### config.mk
export PLATFORM = asap7
export DESIGN_NAME = axi_bcast_nx
export DESIGN_NICKNAME = d
export VERILOG_FILES = /design/src/rtl/axi_bcast_nx_pkg.sv /design/src/rtl/axis_fifo_fwft.sv /design/src/rtl/axi_bcast_nx.sv
export SDC_FILE = /design/constraint.sdc
export NUM_CORES = 1
export LEC_CHECK = 0
export ABC_CLOCK_PERIOD_IN_PS = 430
export BUFFER_PORTS_ARGS = -buffer_cell BUFx2_ASAP7_75t_R
export CAP_MARGIN = 20
export CORE_MARGIN = 1.5
export CORE_UTILIZATION = 50
export CORNER = TC
export DETAILED_ROUTE_END_ITERATION = 8
export HOLD_SLACK_MARGIN = 15.0
export PLACE_DENSITY = 0.78
export SYNTH_ARGS = -nofsm -noshare
export SYNTH_HDL_FRONTEND = slang
export SYNTH_SLANG_ARGS = --single-unit
export TNS_END_PERCENT = 30
### constraint.sdc
# times in ps, capacitances in fF
create_clock -name clk -period 430 [get_ports clk]
set_input_delay 21.5 -clock clk [delete_from_list [all_inputs] [get_ports clk]]
set_output_delay 21.5 -clock clk [all_outputs]
set_load 1 [all_outputs]
### src/rtl/axi_bcast_nx_pkg.sv
`default_nettype none
// ============================================================================
// Module      : axi_bcast_nx_pkg
// Description : Shared definitions for the AXI-Stream broadcaster.
//               Provides the operating-mode enum, a constant clog2 helper and
//               a slice macro for the flattened per-channel buses.
// Ports       : none (package)
// Revision    : 1.0 - initial release
// ============================================================================

`ifndef AXI_BCAST_NX_PKG_MACROS
`define AXI_BCAST_NX_PKG_MACROS
// Selects lane k of a flattened bus whose lanes are w bits wide.
`define AXI_BCAST_SLICE(k, w) ((k)*(w)) +: (w)
`endif

package axi_bcast_nx_pkg;

  // Behaviour of a channel whose FIFO is full when the input offers a beat.
  typedef enum logic {
    MODE_BACKPRESSURE = 1'b0,
    MODE_DROP         = 1'b1
  } bcast_mode_e;

  // Ceiling log2, usable in constant expressions.
  function automatic int clog2(input int value);
    int v;
    int r;
    v = value - 1;
    r = 0;
    while (v > 0) begin
      r = r + 1;
      v = v >> 1;
    end
    return r;
  endfunction

endpackage

`default_nettype wire

### src/rtl/axis_fifo_fwft.sv
`default_nettype none
// ============================================================================
// Module      : axis_fifo_fwft
// Description : First-word-fall-through FIFO. The head entry is presented on
//               dout straight from registered storage whenever not empty.
// Ports       : clk, rst_n (sync, active-low)
//               push/din  - write din when push=1 (ignored while full)
//               pop       - retire the head entry (ignored while empty)
//               dout      - head entry, valid when empty=0
//               full      - registered count == DEPTH
//               empty     - registered count == 0
// Revision    : 1.0 - initial release
// ============================================================================
module axis_fifo_fwft
  import axi_bcast_nx_pkg::*;
#(
  parameter int WIDTH = 16,
  parameter int DEPTH = 4
) (
  input  logic             clk,
  input  logic             rst_n,
  input  logic             push,
  input  logic [WIDTH-1:0] din,
  output logic             full,
  input  logic             pop,
  output logic [WIDTH-1:0] dout,
  output logic             empty
);

  localparam int AW = clog2(DEPTH);

  logic [WIDTH-1:0] mem_q [DEPTH];
  logic [WIDTH-1:0] mem_d [DEPTH];
  logic [AW-1:0]    wr_ptr_q, wr_ptr_d;
  logic [AW-1:0]    rd_ptr_q, rd_ptr_d;
  logic [AW:0]      count_q, count_d;
  logic             do_push;
  logic             do_pop;

  assign full    = (count_q == (AW+1)'(DEPTH));
  assign empty   = (count_q == '0);
  assign dout    = mem_q[rd_ptr_q];
  assign do_push = push & ~full;
  assign do_pop  = pop & ~empty;

  always_comb begin
    mem_d    = mem_q;
    wr_ptr_d = wr_ptr_q;
    rd_ptr_d = rd_ptr_q;
    count_d  = count_q;
    if (do_push) begin
      mem_d[wr_ptr_q] = din;
      // DEPTH is a power of two, so pointers wrap naturally.
      wr_ptr_d        = wr_ptr_q + AW'(1);
    end
    if (do_pop) begin
      rd_ptr_d = rd_ptr_q + AW'(1);
    end
    case ({do_push, do_pop})
      2'b10:   count_d = count_q + (AW+1)'(1);
      2'b01:   count_d = count_q - (AW+1)'(1);
      default: count_d = count_q;
    endcase
  end

  // Storage needs no reset: it is only observed through count/pointers.
  always_ff @(posedge clk) begin
    mem_q <= mem_d;
  end

  always_ff @(posedge clk) begin
    if (!rst_n) begin
      wr_ptr_q <= '0;
      rd_ptr_q <= '0;
      count_q  <= '0;
    end else begin
      wr_ptr_q <= wr_ptr_d;
      rd_ptr_q <= rd_ptr_d;
      count_q  <= count_d;
    end
  end

endmodule

`default_nettype wire

### src/rtl/axi_bcast_nx.sv
`default_nettype none
// ============================================================================
// Module      : axi_bcast_nx
// Description : AXI-Stream broadcaster, one input fanned out to N_OUT outputs,
//               each behind its own FWFT FIFO. Full channels either stall the
//               input (DROP_ON_FULL=0) or discard and count beats (=1).
// Ports       : clk, rst_n (sync, active-low)
//               I_tdata/I_tvalid/I_tready - input stream
//               ch_en     - per-channel enable, sampled with the accept
//               O_tdata   - channel k at [k*WIDTH +: WIDTH]
//               O_tvalid/O_tready - per-channel handshake
//               drop_cnt  - channel k saturating drop count at [k*CNT_W +: CNT_W]
// Revision    : 1.0 - initial release
// ============================================================================
module axi_bcast_nx
  import axi_bcast_nx_pkg::*;
#(
  parameter int WIDTH        = 16,
  parameter int N_OUT        = 2,
  parameter int DEPTH        = 4,
  parameter int DROP_ON_FULL = 0,
  parameter int CNT_W        = 16
) (
  input  logic                   clk,
  input  logic                   rst_n,
  input  logic [WIDTH-1:0]       I_tdata,
  input  logic                   I_tvalid,
  output logic                   I_tready,
  input  logic [N_OUT-1:0]       ch_en,
  output logic [N_OUT*WIDTH-1:0] O_tdata,
  output logic [N_OUT-1:0]       O_tvalid,
  input  logic [N_OUT-1:0]       O_tready,
  output logic [N_OUT*CNT_W-1:0] drop_cnt
);

  localparam bcast_mode_e MODE = (DROP_ON_FULL != 0) ? MODE_DROP : MODE_BACKPRESSURE;

  logic [N_OUT-1:0] full;
  logic [N_OUT-1:0] empty;
  logic [N_OUT-1:0] push;
  logic [N_OUT-1:0] drop;
  logic [N_OUT-1:0] pop;
  logic             tready;
  logic             accept;

  // Ready only looks at registered FIFO state, never at O_tready, so a full
  // channel blocks the input even when it is popping this cycle.
  always_comb begin
    tready = rst_n;
    if (MODE == MODE_BACKPRESSURE) begin
      for (int k = 0; k < N_OUT; k++) begin
        if (ch_en[k] && full[k]) begin
          tready = 1'b0;
        end
      end
    end
  end

  assign I_tready = tready;
  assign accept   = I_tvalid & tready;
  assign O_tvalid = ~empty;
  assign pop      = O_tvalid & O_tready;

  always_comb begin
    push = '0;
    drop = '0;
    for (int k = 0; k < N_OUT; k++) begin
      push[k] = accept & ch_en[k] & ~full[k];
      drop[k] = (MODE == MODE_DROP) & accept & ch_en[k] & full[k];
    end
  end

  for (genvar k = 0; k < N_OUT; k++) begin : g_ch
    logic [CNT_W-1:0] drop_cnt_q, drop_cnt_d;

    axis_fifo_fwft #(
      .WIDTH (WIDTH),
      .DEPTH (DEPTH)
    ) u_fifo (
      .clk   (clk),
      .rst_n (rst_n),
      .push  (push[k]),
      .din   (I_tdata),
      .full  (full[k]),
      .pop   (pop[k]),
      .dout  (O_tdata[`AXI_BCAST_SLICE(k, WIDTH)]),
      .empty (empty[k])
    );

    // Saturate at all-ones rather than wrapping.
    always_comb begin
      drop_cnt_d = drop_cnt_q;
      if (drop[k] && (drop_cnt_q != '1)) begin
        drop_cnt_d = drop_cnt_q + CNT_W'(1);
      end
    end

    always_ff @(posedge clk) begin
      if (!rst_n) begin
        drop_cnt_q <= '0;
      end else begin
        drop_cnt_q <= drop_cnt_d;
      end
    end

    assign drop_cnt[`AXI_BCAST_SLICE(k, CNT_W)] = drop_cnt_q;
  end

endmodule

`default_nettype wire
==> impl_metrics.xml, run 1 <==
<?xml version="1.0" encoding="UTF-8"?>
<metrics>
  <group name="run_status">
    <metric name="outcome" unit="">finished clean</metric>
  </group>
  <group name="timing">
    <metric name="worst_hold_slack" unit="ps">23.4</metric>
    <metric name="worst_slew_margin_rel" unit="">0.338</metric>
    <metric name="maxSlewViolCount" unit="">0</metric>
    <metric name="final_min_period_over_clock_period" unit="">0.896</metric>
    <metric name="finalWorstPathRequiredPeriod" unit="ps">385</metric>
    <metric name="clock_skew" unit="ps">4.80</metric>
    <metric name="grt_setup_unrepaired" unit="">false</metric>
    <metric name="setup-violations-final" unit="">0</metric>
    <metric name="worstMarginPinSlew" unit="ps">212</metric>
    <metric name="fmax" unit="MHz">2600</metric>
    <metric name="hold_violations" unit="">0</metric>
    <metric name="final.setup.tns" unit="ps">0</metric>
  </group>
  <group name="clocking">
    <metric name="cts_repair_resized_insts" unit="">0</metric>
    <metric name="cts-hold-fix-buffers" unit="">77</metric>
    <metric name="worst_setup_hold_path_clk_slew" unit="ps">15</metric>
    <metric name="cts-htree-levels" unit="">4</metric>
    <metric name="cts_inserted_buffers" unit="">17</metric>
    <metric name="cts_tree" unit="">done</metric>
    <metric name="clock-sinks" unit="">142</metric>
    <metric name="worstSkewPairLatency" unit="ps">83</metric>
    <metric name="cts_setup_buffers" unit="">0</metric>
    <metric name="maximum_clock_insertion_buffer_count" unit="">2</metric>
    <metric name="clock_root_cell" unit="">BUFx4_ASAP7_75t_R</metric>
  </group>
  <group name="die">
    <metric name="dieWidth" unit="um">17.1</metric>
    <metric name="floorplan.io_pins" unit="">90</metric>
    <metric name="dieHeight" unit="um">17.1</metric>
    <metric name="floorplan.core_area" unit="sq um">193</metric>
    <metric name="placement_rows" unit="">51</metric>
    <metric name="initial_core_util" unit="">0.511</metric>
    <metric name="floorplan.die_area" unit="sq um">291</metric>
  </group>
  <group name="routing">
    <metric name="drc" unit="">0</metric>
    <metric name="viasPerCell" unit="">6.56</metric>
    <metric name="initialDrtViolationCount" unit="">169</metric>
    <metric name="route.detailed.wl_per_inst" unit="um">1.72</metric>
    <metric name="route.vias.total" unit="">6608</metric>
    <metric name="drt-pass1-iter-count" unit="">3</metric>
    <metric name="postRouteAntennaNets" unit="">0</metric>
    <metric name="finalWirelength" unit="mm">1.74</metric>
  </group>
  <group name="hold_path">
    <metric name="hold_class" unit="">input pin to register</metric>
  </group>
  <group name="critical_path">
    <metric name="cp_max_fo" unit="">18</metric>
    <metric name="timing.setup.critical_path_class" unit="">register to primary output</metric>
    <metric name="worst-endpoint-required" unit="ps">409</metric>
    <metric name="critical-path-top-delay-family" unit="">buffers and inverters</metric>
    <metric name="timing.critical_path.slowest_cell_delay" unit="ps">107</metric>
    <metric name="setup.worst_path.start_class" unit="">register</metric>
    <metric name="cells_along_the_critical_path" unit="">INVx1, OAI21x1, AO21x1, BUFx2</metric>
    <metric name="arrival" unit="ps">364</metric>
    <metric name="worstSetupEndpointType" unit="">primary output</metric>
    <metric name="buf_inv_on_cp" unit="">2</metric>
    <metric name="crit_path_top_delay_cell" unit="">INVx1_ASAP7_75t_R</metric>
  </group>
  <group name="layout">
    <metric name="diodes" unit="">0</metric>
    <metric name="stdcell_count" unit="">1007</metric>
    <metric name="final_core_util" unit="">0.588</metric>
    <metric name="drive_gt1_frac" unit="">0.415</metric>
    <metric name="area_growth" unit="%">15.1</metric>
    <metric name="design.final.nets" unit="">915</metric>
  </group>
  <group name="logic_synthesis">
    <metric name="yosys.cell_types.count" unit="">28</metric>
    <metric name="ys_ff_latch" unit="">142</metric>
    <metric name="post_synth.cell_area_avg" unit="sq um">0.127</metric>
    <metric name="post_synth_design_cell_area" unit="sq um">98.8</metric>
    <metric name="register_area_share_after_synthesis" unit="">0.419</metric>
    <metric name="yosys_warnings" unit="">1</metric>
    <metric name="syn_inst" unit="">778</metric>
  </group>
  <group name="grt">
    <metric name="grt_first_pass_wirelength" unit="mm">2.86</metric>
    <metric name="grt_util_all_layers" unit="">0.0754</metric>
    <metric name="maximum_number_of_pins_on_one_net_before_global_route_repair" unit="">44</metric>
    <metric name="globalRouteOverflowTotal" unit="">0</metric>
    <metric name="grt_pass1_vias" unit="">6120</metric>
  </group>
  <group name="placed_design">
    <metric name="place_hpwl" unit="mm">1.11</metric>
    <metric name="place_inst" unit="">898</metric>
    <metric name="port_buffers" unit="">57</metric>
    <metric name="replace_congestion" unit="">0.529</metric>
  </group>
  <group name="job">
    <metric name="maxCapViolCount" unit="">0</metric>
  </group>
  <group name="pwr">
    <metric name="leakagePower" unit="nW">107</metric>
    <metric name="power-per-cell-area" unit="nW/um^2">11200</metric>
    <metric name="power" unit="mW">1.28</metric>
    <metric name="irDropWorstVdd" unit="uV">3250</metric>
  </group>
</metrics>
-- cells in the mapped netlist --
library cell,instances,share of area
AOI221x1_ASAP7_75t_R,2,0.0041
OR2x2_ASAP7_75t_R,18,0.016
BUFx3_ASAP7_75t_R,12,0.011
OA211x2_ASAP7_75t_R,33,0.039
OA31x2_ASAP7_75t_R,1,0.0022
AOI21x1_ASAP7_75t_R,2,0.0024
AND3x1_ASAP7_75t_R,9,0.0080
AOI211x1_ASAP7_75t_R,1,0.0018
OR4x2_ASAP7_75t_R,1,0.0012
AND2x4_ASAP7_75t_R,1,0.0015
BUFx4f_ASAP7_75t_R,1,0.0012
OAI21x1_ASAP7_75t_R,19,0.022
NAND2x1_ASAP7_75t_R,147,0.13
BUFx2_ASAP7_75t_R,66,0.049
NAND3x1_ASAP7_75t_R,2,0.0032
TIELOx1_ASAP7_75t_R,1,0.00044
OA21x2_ASAP7_75t_R,119,0.12
XOR2x2_ASAP7_75t_R,1,0.0016
DFFHQNx1_ASAP7_75t_R,142,0.42
XNOR2x2_ASAP7_75t_R,8,0.013
OR4x1_ASAP7_75t_R,9,0.0093
NOR2x1_ASAP7_75t_R,37,0.033
BUFx6f_ASAP7_75t_R,4,0.0059
AO21x1_ASAP7_75t_R,68,0.060
AO31x2_ASAP7_75t_R,2,0.0047
AND2x2_ASAP7_75t_R,11,0.0097
INVx1_ASAP7_75t_R,60,0.027
AND4x1_ASAP7_75t_R,1,0.0010
-- worst reg2reg max path: stages, from the launching register on --
cell and delay [ps]:
DFFHQNx1_ASAP7_75t_R 80, AND2x4_ASAP7_75t_R 36, AO31x2_ASAP7_75t_R 40, OR4x2_ASAP7_75t_R 103, NAND2x1_ASAP7_75t_R 42, OA21x2_ASAP7_75t_R 26
-- layout by cell type (no fill, tap or decap) --
| master | synthesis | final |
|---|---|---|
| BUFx3_ASAP7_75t_R | 12 | 11 |
| AND2x2_ASAP7_75t_R | 11 | 11 |
| BUFx4_ASAP7_75t_R | 0 | 1 |
| BUFx2_ASAP7_75t_R | 66 | 136 |
| OR2x2_ASAP7_75t_R | 18 | 18 |
| AND2x4_ASAP7_75t_R | 1 | 1 |
| BUFx6f_ASAP7_75t_R | 4 | 2 |
| OA21x2_ASAP7_75t_R | 119 | 119 |
| NAND3x1_ASAP7_75t_R | 2 | 2 |
| TIELOx1_ASAP7_75t_R | 1 | 32 |
| AO31x2_ASAP7_75t_R | 2 | 2 |
| INVx3_ASAP7_75t_R | 0 | 3 |
| BUFx24_ASAP7_75t_R | 0 | 3 |
| XNOR2x2_ASAP7_75t_R | 8 | 8 |
| OA31x2_ASAP7_75t_R | 1 | 1 |
| AOI211x1_ASAP7_75t_R | 1 | 1 |
| BUFx10_ASAP7_75t_R | 0 | 19 |
| OA211x2_ASAP7_75t_R | 33 | 33 |
| NOR2x1_ASAP7_75t_R | 37 | 37 |
| AOI21x1_ASAP7_75t_R | 2 | 2 |
| AO21x1_ASAP7_75t_R | 68 | 68 |
| OAI21x1_ASAP7_75t_R | 19 | 19 |
| BUFx4f_ASAP7_75t_R | 1 | 3 |
| NAND2x1_ASAP7_75t_R | 147 | 147 |
| AND3x1_ASAP7_75t_R | 9 | 9 |
| AND4x1_ASAP7_75t_R | 1 | 1 |
| DFFHQNx2_ASAP7_75t_R | 0 | 2 |
| OR4x1_ASAP7_75t_R | 9 | 9 |
| INVx5_ASAP7_75t_R | 0 | 1 |
| XOR2x2_ASAP7_75t_R | 1 | 1 |
| OR4x2_ASAP7_75t_R | 1 | 1 |
| AOI221x1_ASAP7_75t_R | 2 | 2 |
| INVx1_ASAP7_75t_R | 60 | 60 |
| DFFHQNx1_ASAP7_75t_R | 142 | 140 |
-- state kept, by name (all words and copies together), names as in the netlist --
name	count
g_ch.u_fifo.mem_q	128
g_ch.u_fifo.rd_ptr_q	4
g_ch.u_fifo.wr_ptr_q	4
g_ch.u_fifo.count_q	6
-- per-stage QoR --
stage               worst slack, ps  instance area, sq um
CTS                            48.0                   114
floorplan                       147                   100
finish                         44.7                   114
detailed placement             93.5                   102
global route                   30.7                   114
global placement               97.8                   102
-- per-layer routing --
metal / routed length, um / part of all wire / vias up / GRT usage
M1: - / - / 2718 / -
M2: 702 / 0.40 / 3525 / 0.179
M3: 781 / 0.45 / 302 / 0.138
M4: 184 / 0.11 / 63 / 0.0276
M5: 67 / 0.039 / 0 / 0.0251
M6: 0 / 0 / 0 / 0
M7: 0 / 0 / - / 0
-- logic make-up after synthesis --
kind of cell	after synthesis	share of synthesized area
xor gates and xnor gates	9	0.0146
and+or+nand+nor	236	0.213
AOI/OAI and AO/OA	247	0.260
other	1	0.000443
buffers and inverters	143	0.0930
DFF	142	0.419
-- report_power, final --
group	total (mW)	leakage (nW)	internal [mW]	switching (mW)
registers	0.528	31.4	0.481	0.0465
clock network	0.436	9.00	0.282	0.154
logic	0.312	66.6	0.185	0.127
-- path summary, 6_finish.rpt --
path | start | endpoint | slack [ps] | cells after the start
hold / removal | ch_en[0] | g_ch[1].u_fifo.count_q[1] | 23 | 5
setup / recovery | g_ch[1].u_fifo.rd_ptr_q[0] | O_tdata[16] | 45 | 4
setup reg to reg | g_ch[1].u_fifo.count_q[0] | g_ch[0].u_fifo.mem_q[26] | 88 | 5
hold reg to reg | g_ch[1].u_fifo.mem_q[44] | g_ch[1].u_fifo.mem_q[44] | 65 | 2
-- area by class of cell --
cell class                      instances  area [sq um]
Clock inverter                          4         0.321
Tap cell                              102          2.97
Clock buffer                           28          5.79
Inverter                               60          2.62
Multi-Input combinational cell        492          48.1
Fill cell                            1032          79.6
Tie cell                               32          1.40
Timing Repair Buffer                  147          11.0
Sequential cell                       142          41.4
(Power assumes the default switching activity.)
==> run 2, diff against run 1 <==
--- a/config.mk
+++ b/config.mk
@@ -5,15 +5,16 @@
 export SDC_FILE = /design/constraint.sdc
 export NUM_CORES = 1
 export LEC_CHECK = 0
-export ABC_CLOCK_PERIOD_IN_PS = 430
+export ABC_CLOCK_PERIOD_IN_PS = 350
 export BUFFER_PORTS_ARGS = -buffer_cell BUFx2_ASAP7_75t_R
 export CAP_MARGIN = 20
 export CORE_MARGIN = 1.5
-export CORE_UTILIZATION = 50
+export CORE_UTILIZATION = 30
 export CORNER = TC
 export DETAILED_ROUTE_END_ITERATION = 8
+export GPL_TIMING_DRIVEN = 0
 export HOLD_SLACK_MARGIN = 15.0
-export PLACE_DENSITY = 0.78
+export PLACE_DENSITY = 0.56
 export SYNTH_ARGS = -nofsm -noshare
 export SYNTH_HDL_FRONTEND = slang
 export SYNTH_SLANG_ARGS = --single-unit
==> constraint.sdc (replaced) <==
# times in ps, capacitances in fF
create_clock -name clk -period 350 [get_ports clk]
set_input_delay 17.5 -clock clk [delete_from_list [all_inputs] [get_ports clk]]
set_output_delay 17.5 -clock clk [all_outputs]
set_load 1 [all_outputs]
==> run 2 against run 1 <==
First-iteration DRC count decreased by 33%. Routed wire length increased by 40%. Utilization decreased by 21 points. Sequential share of layout area decreased by 2.0 points. Via count increased by 8.9%. Worst setup slack got worse by 29 ps. Critical path depth increased by 1.
==> impl_metrics.xml, run 2 (synthesis results as in run 1) <==
<?xml version="1.0" encoding="UTF-8"?>
<metrics>
  <group name="critical_path">
    <metric name="worstSetupPathDepth" unit="">5</metric>
    <metric name="crit_path_top_delay_cell" unit="">DFFHQNx1_ASAP7_75t_R</metric>
    <metric name="buf_inv_on_cp" unit="">3</metric>
    <metric name="timing.critical_path.slowest_cell_delay" unit="ps">68</metric>
    <metric name="timing.setup.critical_path_class" unit="">register to primary output</metric>
    <metric name="r2r_start" unit="">g_ch[0].u_fifo.count_q[0]</metric>
    <metric name="critPathLaunch" unit="">g_ch[1].u_fifo.rd_ptr_q[0]</metric>
    <metric name="worstSetupEndpointType" unit="">primary output</metric>
    <metric name="cell_mode_on_critical_path" unit="">BUFx2_ASAP7_75t_R</metric>
    <metric name="arrival" unit="ps">317</metric>
    <metric name="worst-endpoint-required" unit="ps">333</metric>
    <metric name="setup.worst_path.start_class" unit="">register</metric>
    <metric name="cells_along_the_critical_path" unit="">BUFx4f, BUFx2, OA211x2, AO21x1, BUFx2</metric>
    <metric name="cp_max_fo" unit="">10</metric>
    <metric name="worst_r2r_path_depth" unit="">8</metric>
    <metric name="critical-path-top-delay-family" unit="">buffers and inverters</metric>
  </group>
  <group name="die">
    <metric name="dieWidth" unit="um">21.1</metric>
    <metric name="initial_core_util" unit="">0.306</metric>
    <metric name="floorplan.io_pins" unit="">90</metric>
    <metric name="placement_rows" unit="">66</metric>
    <metric name="dieHeight" unit="um">21.1</metric>
    <metric name="floorplan.die_area" unit="sq um">447</metric>
    <metric name="floorplan.core_area" unit="sq um">322</metric>
  </group>
  <group name="placed_design">
    <metric name="replace_congestion" unit="">0.544</metric>
    <metric name="port_buffers" unit="">57</metric>
    <metric name="place_hpwl" unit="mm">1.63</metric>
    <metric name="post-place-ws" unit="ps">42.5</metric>
  </group>
  <group name="layout">
    <metric name="drive_gt1_frac" unit="">0.461</metric>
    <metric name="largest_register_ff_count" unit="">128</metric>
    <metric name="area_growth" unit="%">21.9</metric>
    <metric name="largest-register" unit="">g_ch.u_fifo.mem_q</metric>
    <metric name="most-common-layout-cells" unit="">BUFx2_ASAP7_75t_R (201), NAND2x1_ASAP7_75t_R (147), DFFHQNx1_ASAP7_75t_R (142)</metric>
    <metric name="design.final.nets" unit="">990</metric>
    <metric name="most_common_library_cell_in_the_layout_ignoring_fill_and_taps" unit="">BUFx2_ASAP7_75t_R</metric>
    <metric name="layout_top_registers" unit="">g_ch.u_fifo.mem_q (128), g_ch.u_fifo.count_q (6)</metric>
    <metric name="diodes" unit="">0</metric>
  </group>
  <group name="clocking">
    <metric name="cts-htree-levels" unit="">4</metric>
    <metric name="worstSkewPairLatency" unit="ps">86</metric>
    <metric name="cts_tree" unit="">done</metric>
    <metric name="maximum_clock_insertion_buffer_count" unit="">2</metric>
    <metric name="clock_root_cell" unit="">BUFx4_ASAP7_75t_R</metric>
    <metric name="cts_inserted_buffers" unit="">17</metric>
    <metric name="clock-sinks" unit="">142</metric>
    <metric name="worst_setup_hold_path_clk_slew" unit="ps">15</metric>
    <metric name="cts_setup_buffers" unit="">0</metric>
  </group>
  <group name="routing">
    <metric name="route.vias.total" unit="">7193</metric>
    <metric name="drt-pass1-iter-count" unit="">4</metric>
    <metric name="viasPerCell" unit="">6.47</metric>
    <metric name="finalWirelength" unit="mm">2.43</metric>
    <metric name="drc" unit="">0</metric>
    <metric name="route.detailed.wl_per_inst" unit="um">2.19</metric>
    <metric name="postRouteAntennaNets" unit="">0</metric>
    <metric name="initialDrtViolationCount" unit="">113</metric>
  </group>
  <group name="timing">
    <metric name="clock_skew" unit="ps">6.86</metric>
    <metric name="worstMarginPinSlew" unit="ps">72.8</metric>
    <metric name="setup-violations-final" unit="">0</metric>
    <metric name="hold_violations" unit="">0</metric>
    <metric name="worst_slew_margin_rel" unit="">0.772</metric>
    <metric name="setup_ws" unit="ps">15.7</metric>
    <metric name="finalWorstPathRequiredPeriod" unit="ps">334</metric>
    <metric name="maxSlewViolCount" unit="">0</metric>
    <metric name="worst_hold_slack" unit="ps">20.0</metric>
    <metric name="fmax" unit="MHz">2990</metric>
    <metric name="final_min_period_over_clock_period" unit="">0.955</metric>
  </group>
  <group name="grt">
    <metric name="globalRouteOverflowTotal" unit="">0</metric>
    <metric name="maximum_number_of_pins_on_one_net_before_global_route_repair" unit="">17</metric>
    <metric name="grt_pass1_vias" unit="">6542</metric>
    <metric name="grt_util_all_layers" unit="">0.0659</metric>
    <metric name="grt_first_pass_wirelength" unit="mm">3.67</metric>
  </group>
  <group name="hold_path">
    <metric name="min_delay_path_depth" unit="">5</metric>
    <metric name="hold_class" unit="">input pin to register</metric>
    <metric name="min_from" unit="">O_tready[0]</metric>
  </group>
  <group name="pwr">
    <metric name="irDropWorstVdd" unit="uV">3570</metric>
    <metric name="power" unit="mW">1.60</metric>
    <metric name="power-per-cell-area" unit="nW/um^2">13300</metric>
    <metric name="leakagePower" unit="nW">118</metric>
  </group>
  <group name="job">
    <metric name="maxCapViolCount" unit="">0</metric>
  </group>
  <group name="run_status">
    <metric name="outcome" unit="">finished clean</metric>
  </group>
</metrics>
## run 2: cell types whose count changed in the layout (fill, tap and decap cells not counted), moves of 3 or more
cell,before,now
BUFx2_ASAP7_75t_R,136,201
INVx1_ASAP7_75t_R,60,57
BUFx3_ASAP7_75t_R,11,15
BUFx10_ASAP7_75t_R,19,22
## run 2: final timing paths
check	to	slack, ps
setup / recovery	O_tdata[26]	16
hold / removal	g_ch[0].u_fifo.rd_ptr_q[1]	20
setup reg to reg	g_ch[1].u_fifo.mem_q[55]	32
hold reg to reg	g_ch[1].u_fifo.mem_q[41]	65
## run 2: power breakdown
| part | internal, mW | switching [mW] |
|---|---|---|
| clock network | 0.347 | 0.194 |
| logic | 0.241 | 0.175 |
| registers | 0.591 | 0.0512 |
## run 2: through the flow
stage	instance area [sq um]	TNS, ps	utilization	cells
6_report	120	0	0.373	1112
5_1_grt	120	-0.312	0.373	1112
4_1_cts	120	0	0.373	1112
3_5_place_dp	108	0	0.335	998
3_3_place_gp	108	0	0.335	998
2_1_floorplan	100	0	-	809
## run 2: cell type report
cell class / count / area [sq um]
Buffer: 83 / 6.65
Clock inverter: 4 / 0.292
Multi-Input combinational cell: 492 / 48.1
Clock buffer: 28 / 5.82
Fill cell: 1675 / 202
Tie cell: 32 / 1.40
Timing Repair Buffer: 139 / 10.1
Sequential cell: 142 / 41.4
Tap cell: 132 / 3.85
Inverter: 60 / 2.68
## run 2: repair_timing
item	in CTS	in global routing
endpoints found under the hold margin	142	0
gates resized for setup	3	6
setup endpoints to repair	13	23
hold buffers	82	0
## run 2: layer usage
metal / track usage / share of wire / wire length [um]
M5: 0.0166 / 0.025 / 60
M2: 0.157 / 0.45 / 1080
M3: 0.128 / 0.47 / 1140
M7: 0 / 0 / 0
M4: 0.0187 / 0.061 / 149
M6: 0 / 0 / 0
## run 2: worst register-to-register path: cells and delay by family (launching register included)
| family | cells | stage delay [ps] |
|---|---|---|
| compound gates | 2 | 55 |
| buf+inv | 3 | 85 |
| flops | 1 | 51 |
| simple gates | 3 | 112 |
==> run 3, diff against run 2 <==
--- a/config.mk
+++ b/config.mk
@@ -5,7 +5,7 @@
 export SDC_FILE = /design/constraint.sdc
 export NUM_CORES = 1
 export LEC_CHECK = 0
-export ABC_CLOCK_PERIOD_IN_PS = 350
+export ABC_CLOCK_PERIOD_IN_PS = 290
 export BUFFER_PORTS_ARGS = -buffer_cell BUFx2_ASAP7_75t_R
 export CAP_MARGIN = 20
 export CORE_MARGIN = 1.5
==> constraint.sdc (replaced) <==
# times in ps, capacitances in fF
create_clock -name clk -period 290 [get_ports clk]
set_input_delay 14.5 -clock clk [delete_from_list [all_inputs] [get_ports clk]]
set_output_delay 14.5 -clock clk [all_outputs]
set_load 1 [all_outputs]
==> run 3 against run 2 <==
The flow now finishes with violations (negative setup slack). Die area is the same. Total power grew 23%. Sequential share of layout area shrank 1.4 points. Sequential power grew 21%. Clock power grew 21%. Largest cell class unchanged. Largest power group unchanged. Highest routed layer unchanged.
==> impl_metrics.xml, run 3 (synthesis results as in run 1) <==
<?xml version="1.0" encoding="UTF-8"?>
<metrics>
  <group name="layout">
    <metric name="largest_register_ff_count" unit="">128</metric>
    <metric name="layout.cell_area.non_filler" unit="sq um">125</metric>
    <metric name="design.final.nets" unit="">1005</metric>
    <metric name="diodes" unit="">0</metric>
    <metric name="area_growth" unit="%">27.0</metric>
    <metric name="layout_top_registers" unit="">g_ch.u_fifo.mem_q (128), g_ch.u_fifo.count_q (6)</metric>
    <metric name="most_common_library_cell_in_the_layout_ignoring_fill_and_taps" unit="">NAND2x1_ASAP7_75t_R</metric>
    <metric name="final_core_util" unit="">0.389</metric>
    <metric name="drive_gt1_frac" unit="">0.480</metric>
    <metric name="most-common-layout-cells" unit="">NAND2x1_ASAP7_75t_R (143), BUFx2_ASAP7_75t_R (141), DFFHQNx1_ASAP7_75t_R (139)</metric>
    <metric name="largest-register" unit="">g_ch.u_fifo.mem_q</metric>
  </group>
  <group name="timing">
    <metric name="fmax" unit="MHz">3240</metric>
    <metric name="maxSlewViolCount" unit="">0</metric>
    <metric name="setup-violations-final" unit="">47</metric>
    <metric name="setup_ws" unit="ps">-18.8</metric>
    <metric name="grt_setup_unrepaired" unit="">true</metric>
    <metric name="worst_slew_margin_rel" unit="">0.805</metric>
    <metric name="worstMarginPinSlew" unit="ps">62.4</metric>
    <metric name="clock_skew" unit="ps">7.03</metric>
    <metric name="hold_violations" unit="">0</metric>
    <metric name="final_min_period_over_clock_period" unit="">1.06</metric>
    <metric name="finalWorstPathRequiredPeriod" unit="ps">309</metric>
  </group>
  <group name="routing">
    <metric name="wl_m3" unit="mm">1.16</metric>
    <metric name="dr_wl_m4" unit="um">171</metric>
    <metric name="wirelength_m2" unit="mm">1.08</metric>
    <metric name="viasPerCell" unit="">6.46</metric>
    <metric name="route.vias.total" unit="">7279</metric>
    <metric name="route.detailed.wl_per_inst" unit="um">2.20</metric>
    <metric name="finalWirelength" unit="mm">2.48</metric>
    <metric name="postRouteAntennaNets" unit="">0</metric>
    <metric name="drc" unit="">0</metric>
    <metric name="drt-pass1-iter-count" unit="">4</metric>
    <metric name="initialDrtViolationCount" unit="">111</metric>
  </group>
  <group name="die">
    <metric name="floorplan.core_area" unit="sq um">322</metric>
    <metric name="placement_rows" unit="">66</metric>
    <metric name="floorplan.die_area" unit="sq um">447</metric>
    <metric name="dieHeight" unit="um">21.1</metric>
    <metric name="initial_core_util" unit="">0.306</metric>
    <metric name="floorplan.io_pins" unit="">90</metric>
    <metric name="dieWidth" unit="um">21.1</metric>
  </group>
  <group name="critical_path">
    <metric name="timing.critical_path.to" unit="">O_tdata[10]</metric>
    <metric name="critical_path.reg2reg.endpoint" unit="">g_ch[0].u_fifo.mem_q[25]</metric>
    <metric name="cp_max_fo" unit="">6</metric>
    <metric name="regToRegSetupSlack" unit="ps">-6</metric>
    <metric name="critPathLaunch" unit="">g_ch[0].u_fifo.rd_ptr_q[1]</metric>
    <metric name="arrival" unit="ps">294</metric>
    <metric name="worstSetupEndpointType" unit="">primary output</metric>
    <metric name="worst_r2r_path_depth" unit="">8</metric>
    <metric name="r2r_start" unit="">g_ch[1].u_fifo.count_q[0]</metric>
    <metric name="setup.worst_path.start_class" unit="">register</metric>
    <metric name="timing.setup.critical_path_class" unit="">register to primary output</metric>
    <metric name="worst-endpoint-required" unit="ps">276</metric>
  </group>
  <group name="job">
    <metric name="maxCapViolCount" unit="">0</metric>
  </group>
  <group name="clocking">
    <metric name="worstSkewPairLatency" unit="ps">86</metric>
    <metric name="cts_tree" unit="">done</metric>
    <metric name="cts-htree-levels" unit="">4</metric>
    <metric name="worst_setup_hold_path_clk_slew" unit="ps">15</metric>
    <metric name="clock_root_cell" unit="">BUFx4_ASAP7_75t_R</metric>
    <metric name="cts_inserted_buffers" unit="">17</metric>
    <metric name="maximum_clock_insertion_buffer_count" unit="">2</metric>
    <metric name="clock-sinks" unit="">142</metric>
  </group>
  <group name="grt">
    <metric name="globalRouteOverflowTotal" unit="">0</metric>
    <metric name="grt_util_all_layers" unit="">0.0666</metric>
    <metric name="grt_first_pass_wirelength" unit="mm">3.70</metric>
    <metric name="grt_pass1_vias" unit="">6488</metric>
    <metric name="maximum_number_of_pins_on_one_net_before_global_route_repair" unit="">17</metric>
  </group>
  <group name="hold_path">
    <metric name="hold_class" unit="">input pin to register</metric>
  </group>
  <group name="pwr">
    <metric name="leakagePower" unit="nW">133</metric>
    <metric name="power-per-cell-area" unit="nW/um^2">15700</metric>
    <metric name="irDropWorstVdd" unit="uV">4500</metric>
    <metric name="power_frac_comb" unit="">0.274</metric>
    <metric name="swShare" unit="">0.261</metric>
    <metric name="p_clk_frac" unit="">0.332</metric>
    <metric name="internal_power" unit="mW">1.46</metric>
    <metric name="total_switching_power" unit="mW">0.515</metric>
    <metric name="seq_power_share" unit="">0.394</metric>
  </group>
  <group name="placed_design">
    <metric name="port_buffers" unit="">57</metric>
    <metric name="replace_congestion" unit="">0.544</metric>
    <metric name="place_hpwl" unit="mm">1.63</metric>
    <metric name="dpl_cell_area" unit="sq um">108</metric>
  </group>
  <group name="run_status">
    <metric name="outcome" unit="">finished with violations</metric>
    <metric name="violations_in_the_final_reports" unit="">negative setup slack</metric>
  </group>
</metrics>
## run 3: cell type report
type / count / area (sq um)
Sequential cell: 142 / 41.5
Tie cell: 32 / 1.40
Clock inverter: 4 / 0.292
Fill cell: 1662 / 197
Tap cell: 132 / 3.85
Clock buffer: 28 / 5.82
Inverter: 60 / 2.76
Buffer: 83 / 8.95
Multi-Input combinational cell: 492 / 48.4
Timing Repair Buffer: 154 / 12.6
## run 3: worst min path at each step
stage	startpoint	end	slack, ps	depth (start not counted)
2_1_floorplan	rst_n	g_ch[0].u_fifo.wr_ptr_q[1]	16	1
3_3_place_gp	rst_n	g_ch[0].u_fifo.wr_ptr_q[1]	43	2
3_5_place_dp	rst_n	g_ch[0].u_fifo.wr_ptr_q[1]	43	2
4_1_cts	I_tdata[2]	g_ch[0].u_fifo.mem_q[50]	16	5
5_1_grt	I_tdata[8]	g_ch[1].u_fifo.mem_q[40]	15	5
6_report	I_tdata[0]	g_ch[0].u_fifo.mem_q[48]	18	5
## run 3: repair_timing
action | in CTS | in global routing
resized for setup | 100 | 36
endpoints found under the hold margin | 142 | 3
hold buffers | 69 | 2
pin swaps | 4 | 5
setup endpoints to repair | 138 | 133
setup buffers | 13 | 7
gates cloned | 3 | 3
## run 3: power by group through the flow
stage / registers (mW) / clock network (mW) / logic (mW)
floorplan: 0.787 / 0 / 0.360
global placement: 0.792 / 0 / 0.477
detailed placement: 0.792 / 0 / 0.477
CTS: 0.776 / 0.660 / 0.542
global route: 0.781 / 0.677 / 0.573
finish: 0.776 / 0.655 / 0.540
## run 3: metal layers
layer / GRT usage / up-vias / part of all wire
M7: 0 / - / 0
M6: 0 / 0 / 0
M5: 0.0175 / 0 / 0.026
M4: 0.0191 / 61 / 0.069
M3: 0.129 / 321 / 0.47
M2: 0.159 / 3999 / 0.44
M1: - / 2898 / -
## run 3: worst max-delay path, cell delays in order (launching register included)
cell and delay [ps]:
DFFHQNx1_ASAP7_75t_R 64, BUFx6f_ASAP7_75t_R 32, BUFx6f_ASAP7_75t_R 21, NAND2x1_ASAP7_75t_R 8
OA211x2_ASAP7_75t_R 35, AO21x1_ASAP7_75t_R 27, BUFx3_ASAP7_75t_R 21
## run 3: stage by stage
stage / hold slack (ps) / cells / power (mW) / worst slack, ps / setup TNS (ps)
floorplan: 16.4 / 809 / 1.15 / 7.29 / 0
global placement: 42.8 / 998 / 1.27 / -18.7 / -722
detailed placement: 42.5 / 998 / 1.27 / -17.5 / -697
CTS: 15.9 / 1115 / 1.98 / -20.8 / -468
global route: 15.4 / 1127 / 2.03 / -31.8 / -981
finish: 18.1 / 1127 / 1.97 / -18.8 / -390
